[config.mk]
export PLATFORM = asap7
export DESIGN_NAME = tanh_golden_checker_abs_diff
export DESIGN_NICKNAME = d
export VERILOG_FILES = /design/src/rtl/tanh_golden_checker_abs_diff.sv
export SDC_FILE = /design/constraint.sdc
export NUM_CORES = 1
export LEC_CHECK = 0
export BUFFER_PORTS_ARGS = -buffer_cell BUFx4_ASAP7_75t_R
export CORE_MARGIN = 1
export CORE_UTILIZATION = 50
export CORNER = TC
export DETAILED_ROUTE_END_ITERATION = 10
export MAX_ROUTING_LAYER = M5
export PLACE_DENSITY = 0.76
export SLEW_MARGIN = 0
export SYNTH_ARGS = -nofsm -noshare
export SYNTH_HDL_FRONTEND = slang
export SYNTH_SLANG_ARGS = --single-unit
[constraint.sdc]
# times in ps, capacitances in fF
create_clock -name vclk -period 1375
set_input_delay 412.5 -clock vclk [all_inputs]
set_output_delay 412.5 -clock vclk [all_outputs]
set_load 2 [all_outputs]
[src/rtl/tanh_golden_checker_abs_diff.sv]
// Combinational |a - b| for two signed words.
//   a, b     : signed two's-complement operands, WIDTH bits
//   abs_val  : unsigned magnitude of a - b, WIDTH bits
// The subtract is done one bit wider so the full range difference
// (max positive minus min negative = 2^WIDTH - 1) never overflows.
module tanh_golden_checker_abs_diff #(
    parameter int WIDTH = 18
) (
    input  logic [WIDTH-1:0] a,
    input  logic [WIDTH-1:0] b,
    output logic [WIDTH-1:0] abs_val
);

    logic [WIDTH:0] diff;

    assign diff    = {a[WIDTH-1], a} - {b[WIDTH-1], b};
    assign abs_val = diff[WIDTH] ? WIDTH'(-diff) : WIDTH'(diff);

endmodule

==> out/metrics.csv, run 1 <==
stage,metric,value,unit
run_status,status,"complete, no violations",
route,finalWirelength,477,µm
finish,n_antenna_cell,0,
global_route,grt_max_degree,17,
global_route,grt_pass1_wl,819,µm
floorplanning,num_rows,26,
critical_path,worstPathArrival,882,ps
route,dr.pass1.iters,3,
job,cap_violations,0,
synthesis,yosys-top-cells-count,"XNOR2x2, AND2x2, INVx1, NAND2x1, AO21x1",
power,swShare,42.0,%
timing,rsz0062_at_grt,no,
synthesis,synth.area.top_cells,"XNOR2x2, AND2x2, XOR2x2",
place,gp_congestion,0.582,
synthesis,yosysTopAreaCell,XNOR2x2,
critical_path,path_max_fanout,4,
critical_path,cp-start-kind,input port,
floorplanning,die_h,9.25,µm
timing,worst_slew_pin_slew,86.7,ps
timing,period_minus_slack,1294,ps
critical_path,worstSetupEndpointType,output port,
route,ant_nets,0,
worst_hold_path,hold_path_class,in2out,
route,drtIter0Drc,37,
finish,fin_nets,320,
power,pwr-share-seq,0,%
finish,seq_cell_count,0,
floorplanning,core,50.4,µm²
timing,drv_slew,0,
floorplanning,die_w,9.25,µm
critical_path,required,963,ps
global_route,grt_pass1_vias,1993,
timing,finalSetupTns,0,ps
floorplanning,io_pins,54,
route,route.detailed.drc,0,
finish,drive_above_1_share,60.9,%
synthesis,syn-num-nets,266,
synthesis,yosys_warnings,1,
floorplanning,start_util,52.1,%
synthesis,synthMostInstantiatedCell,XNOR2x2,
power,internal-power,27.4,µW
synthesis,syn-cell-area,26.3,µm²
timing,slew-limit-headroom,72.9,%
clocking,cts_resized,0,
power,comb_power_share,100.0,%
place,dp_hpwl,444,µm
route,wl_per_cell,1.43,µm
timing,final_hold_viol_count,0,
synthesis,postSynthCellCount,229,
clocking,hold_buffers,0,
synthesis,synth_top_area_share,18.9,%
finish,fillers,298,
power,ir_worst_vdd,0.274,mV
power,power.share.clock,0,%
power,switchingPower,19.9,µW
clocking,post-cts-setup-buffers,0,
finish,synthToLayoutAreaGrowth,26.2,%
route,m3WireLength,210,µm
finish,final_util,65.7,%
global_route,grt_use_total,8.71,%
timing,setup_ws,80.7,ps
floorplanning,dieArea,85.5,µm²
timing,period_share,94.1,%
synthesis,yosysSeqAreaShare,0,%
finish,ff_latch_area,0,µm²
timing,final-setup-viol-count,0,
power,p_leak,25.5,nW
place,pre_cts_ws,80.9,ps
route,vias_per_cell,6.41,
synthesis,postSynthAreaPerCell,0.115,µm²
timing,fmax,773,MHz
critical_path,crit_type,in2out,
route,wl_m4,33,µm
synthesis,ys_types,35,
power,finalPower,47.3,µW
power,powerDensity,1430,nW/µm²
route,via_count,2133,
global_route,grt_overflow,0,
finish,nClkBuffers,0,
route,wl_m2,218,µm
place,port-buffer-count,54,
-- final timing paths --
| check | cells after the start | end | startpoint | slack, ps |
|---|---|---|---|---|
| worst max-delay path | 15 | abs_val[17] | a[0] | 81 |
| worst min-delay path | 3 | abs_val[0] | a[0] | 899 |
-- power groups by stage --
stage	registers [mW]	logic [mW]	clock network [mW]
5_1_grt	0	0.0493	0
3_3_place_gp	0	0.0475	0
4_1_cts	0	0.0478	0
3_5_place_dp	0	0.0477	0
6_report	0	0.0473	0
2_1_floorplan	0	0.0335	0
-- critical path: stages --
cell     delay (ps)
BUFx4            20
INVx1            12
AND2x2           24
FAx1             45
INVx1            16
AO221x1          41
AND3x1           23
OR3x1            35
AO221x2          48
OR3x1            34
OR5x1            54
OR5x1            47
OA21x2           21
XNOR2x1          19
BUFx4            27
-- cell usage in the layout (no fill, tap or decap), types with 9 or more instances in the layout --
cell     count
AND2x2      27
INVx1       25
AO21x1      16
XNOR2x2     31
XOR2x2      14
NAND2x1     17
OA21x2       9
BUFx4       54
MAJx2       12
-- logic make-up after synthesis --
family          count (synthesis)  synth area share, %
simple gates                   80                 29.1
compound gates                 58                 27.9
xor+xnor                       51                 31.5
buf+inv                        27                 4.72
fa+ha+maj                      13                 6.77
-- layout make-up --
class | count | area, µm² | area share [%]
inverters | 25 | 1.09 | 3.30
multi-input cells | 202 | 25.0 | 75.5
well taps | 52 | 1.52 | 4.58
repair buffers | 54 | 5.51 | 16.6
-- per-stage QoR --
step,cell area (µm²),hold slack (ps),std cells
floorplan,26.3,852,229
detailed placement,33.1,899,333
global placement,33.1,899,333
CTS,33.1,900,333
global route,33.1,901,333
finish,33.1,899,333
-- metal layers --
layer / part of all wire [%] / global-route usage, %
M2: 46 / 17.6
M3: 44 / 12.9
M4: 6.9 / 0.944
M5: 3.1 / 0.789
M6: 0 / -
M7: 0 / -
No activity file was read; power rests on OpenSTA's default activity.
==> run 2, diff against run 1 <==
ABC_AREA = 1   (was unset)
PLACE_DENSITY = 0.75   (was 0.76)
==> run 2 against run 1 <==
  * Area after synthesis grew 7.9%
  * Core utilization shrank 0.81 points
  * Global-route usage shrank 0.48 points
  * Clock-buffer cell count is the same
  * Via count shrank 3.9%
  * Setup slack gained 62 ps
  * Critical path depth grew 3
  * Non-clock buffer count is the same
  * Routed wire length shrank 6.9%
==> out/metrics.csv, run 2 <==
stage,metric,value,unit,change
run_status,status,"complete, no violations",,unchanged
place,port-buffer-count,54,,unchanged
synthesis,synthSimpleGateAreaFrac,38.2,%,was 29.1%
finish,design_area,35.3,µm²,was 33.1 µm²
place,placed_cell_area,35.3,µm²,was 33.1 µm²
floorplanning,start_util,52.1,%,about the same
power,powerDensity,1510,nW/µm²,was 1430 nW/µm²
route,wl_m2,197,µm,was 218 µm
timing,fmax,811,MHz,was 773 MHz
route,via_count,2049,,was 2133
finish,synthToLayoutAreaGrowth,24.5,%,was 26.2%
timing,period_minus_slack,1233,ps,was 1294 ps
route,finalWirelength,444,µm,was 477 µm
finish,stdcell_count,387,,was 333
global_route,grt_overflow,0,,unchanged
route,vias_per_cell,5.29,,was 6.41
floorplanning,dieArea,90.8,µm²,was 85.5 µm²
clocking,cts_resized,0,,unchanged
finish,drive_above_1_share,38.7,%,was 60.9%
timing,slew-limit-headroom,69.4,%,was 72.9%
finish,ff_latch_area,0,µm²,unchanged
route,wl_per_cell,1.15,µm,was 1.43 µm
finish,fillers,352,,was 298
worst_hold_path,hold_path_depth,5,,was 3
route,route.detailed.drc,0,,unchanged
finish,n_antenna_cell,0,,unchanged
route,drtIter0Drc,14,,was 37
worst_hold_path,hold_end,abs_val[0],,unchanged
finish,mostFrequentLayoutCell,INVx1,,was BUFx4
route,m3WireLength,198,µm,was 210 µm
route,ant_nets,0,,unchanged
critical_path,path_max_fanout,10,,was 4
power,ir_worst_vdd,0.290,mV,was 0.274 mV
place,gp_congestion,0.582,,about the same
timing,final-setup-viol-count,0,,unchanged
global_route,grt_pass1_vias,2059,,was 1993
synthesis,syn-cell-area,28.3,µm²,was 26.3 µm²
place,pre_cts_ws,141,ps,was 80.9 ps
floorplanning,core,54.3,µm²,was 50.4 µm²
finish,seq_cell_count,0,,unchanged
finish,multiInputGateArea,25.2,µm²,was 25.0 µm²
place,dp_cells,387,,was 333
timing,worst_slew_pin_slew,97.8,ps,was 86.7 ps
synthesis,yosys-top-cells-count,"INVx1, NAND2x1, NOR2x1, XOR2x2, AOI21x1",,"was XNOR2x2, AND2x2, INVx1, NAND2x1, AO21x1"
floorplanning,die_h,9.53,µm,was 9.25 µm
timing,drv_slew,0,,unchanged
power,finalPower,53.4,µW,was 47.3 µW
synthesis,synthAdderAreaFrac,0.721,%,was 6.77%
timing,setup_ws,142,ps,was 80.7 ps
worst_hold_path,hold_path_class,in2out,,unchanged
job,cap_violations,0,,unchanged
critical_path,crit_type,in2out,,unchanged
synthesis,synth.area.top_cells,"XOR2x2, NAND2x1, NOR2x1",,"was XNOR2x2, AND2x2, XOR2x2"
synthesis,postSynthAreaPerCell,0.101,µm²,was 0.115 µm²
place,dp_hpwl,438,µm,was 444 µm
floorplanning,num_rows,27,,was 26
synthesis,syn-num-nets,317,,was 266
finish,layout_common_cells,"INVx1, BUFx4, NAND2x1, NOR2x1, XOR2x2",,"was BUFx4, XNOR2x2, AND2x2, INVx1, NAND2x1"
floorplanning,die_w,9.53,µm,was 9.25 µm
synthesis,synth_top_area_share,17.0,%,was 18.9%
critical_path,required,963,ps,about the same
timing,rsz0062_at_grt,no,,unchanged
route,wl_m4,29,µm,was 33 µm
timing,period_share,89.7,%,was 94.1%
timing,final_hold_viol_count,0,,unchanged
global_route,grt_max_degree,11,,was 17
global_route,grt_pass1_wl,800,µm,was 819 µm
finish,nClkBuffers,0,,unchanged
worst_hold_path,hp-start,b[0],,was a[0]
critical_path,worstPathArrival,820,ps,was 882 ps
critical_path,cp-start-kind,input port,,unchanged
finish,fin_nets,372,,was 320
finish,final_util,64.9,%,was 65.7%
clocking,post-cts-setup-buffers,0,,unchanged
critical_path,worstSetupEndpointType,output port,,unchanged
synthesis,ys_types,27,,was 35
clocking,hold_buffers,0,,unchanged
timing,whs,918,ps,was 899 ps
synthesis,yosysSeqAreaShare,0,%,unchanged
floorplanning,io_pins,54,,unchanged
synthesis,yosys_warnings,1,,unchanged
synthesis,synthMostInstantiatedCell,INVx1,,was XNOR2x2
synthesis,synth_compound_area_share,22.5,%,was 27.9%
synthesis,yosysTopAreaCell,XOR2x2,,was XNOR2x2
power,p_leak,25.8,nW,was 25.5 nW
global_route,grt_use_total,8.22,%,was 8.71%
route,dr.pass1.iters,4,,was 3
timing,finalSetupTns,0,ps,unchanged
synthesis,postSynthCellCount,280,,was 229
synthesis,synth_comb_area_leader,simple AND/OR/NAND/NOR gates,,was XOR/XNOR gates
synthesis,synth-xor-area-share,27.5,%,was 31.5%
==> run 2: changes by cell type in the layout (fill, tap and decap cells not counted), sizes merged, moves of 9 or more <==
cell | before | now
XNOR2 | 37 | 15
MAJ | 12 | 0
NAND2 | 17 | 44
AOI21 | 4 | 21
AND2 | 27 | 14
OR3 | 9 | 0
INV | 25 | 64
OAI21 | 3 | 16
XOR2 | 14 | 33
NOR2 | 1 | 37
==> run 2: worst max path at each step <==
stage,endpoint,startpoint,depth (start not counted)
after CTS,abs_val[16],a[0],18
final,abs_val[16],a[0],18
after floorplan,abs_val[14],a[0],14
after global placement,abs_val[16],a[0],18
after global routing,abs_val[16],a[0],18
after detailed placement,abs_val[16],a[0],18
==> run 2: cell families (layout without fill, tap and decap cells) <==
| logic type | Yosys count | in the layout |
|---|---|---|
| AND/OR/NAND/NOR | 109 | 109 |
| buffers and inverters | 65 | 118 |
| AO/OA/AOI/OAI | 57 | 57 |
| XOR/XNOR | 48 | 48 |
| adder cells (fa/ha/maj) | 1 | 1 |
==> run 2: final cells by class <==
class                           instances  share of cell area, %
Inverter                               64                   8.47
Multi-Input combinational cell        215                   71.4
Tap cell                               54                   4.46
Timing Repair Buffer                   54                   15.6
==> run 2: where the power goes <==
part           switching, mW  leakage, nW  total (mW)  internal, mW
combinational         0.0259         25.8      0.0534        0.0274
clock                      0            0           0             0
sequential                 0            0           0             0
==> run 2: worst max-delay path, cell delays in order <==
cell,delay (ps)
BUFx4,22
INVx1,16
NAND2x2,16
INVx3,12
FAx1,26
NAND2x1,24
AOI21x1,23
AOI21x1,23
OAI21x1,17
AOI21x1,18
INVx1,12
AOI21x1,20
AO21x1,60
INVx6,26
AOI21x1,20
NOR2x1,17
XOR2x1,26
BUFx4,28
==> run 2: layer usage <==
metal	part of all wire [%]	GRT usage, %
M7	0	-
M6	0	-
M5	4.3	1.06
M4	6.5	1.01
M3	45	12.8
M2	44	15.5
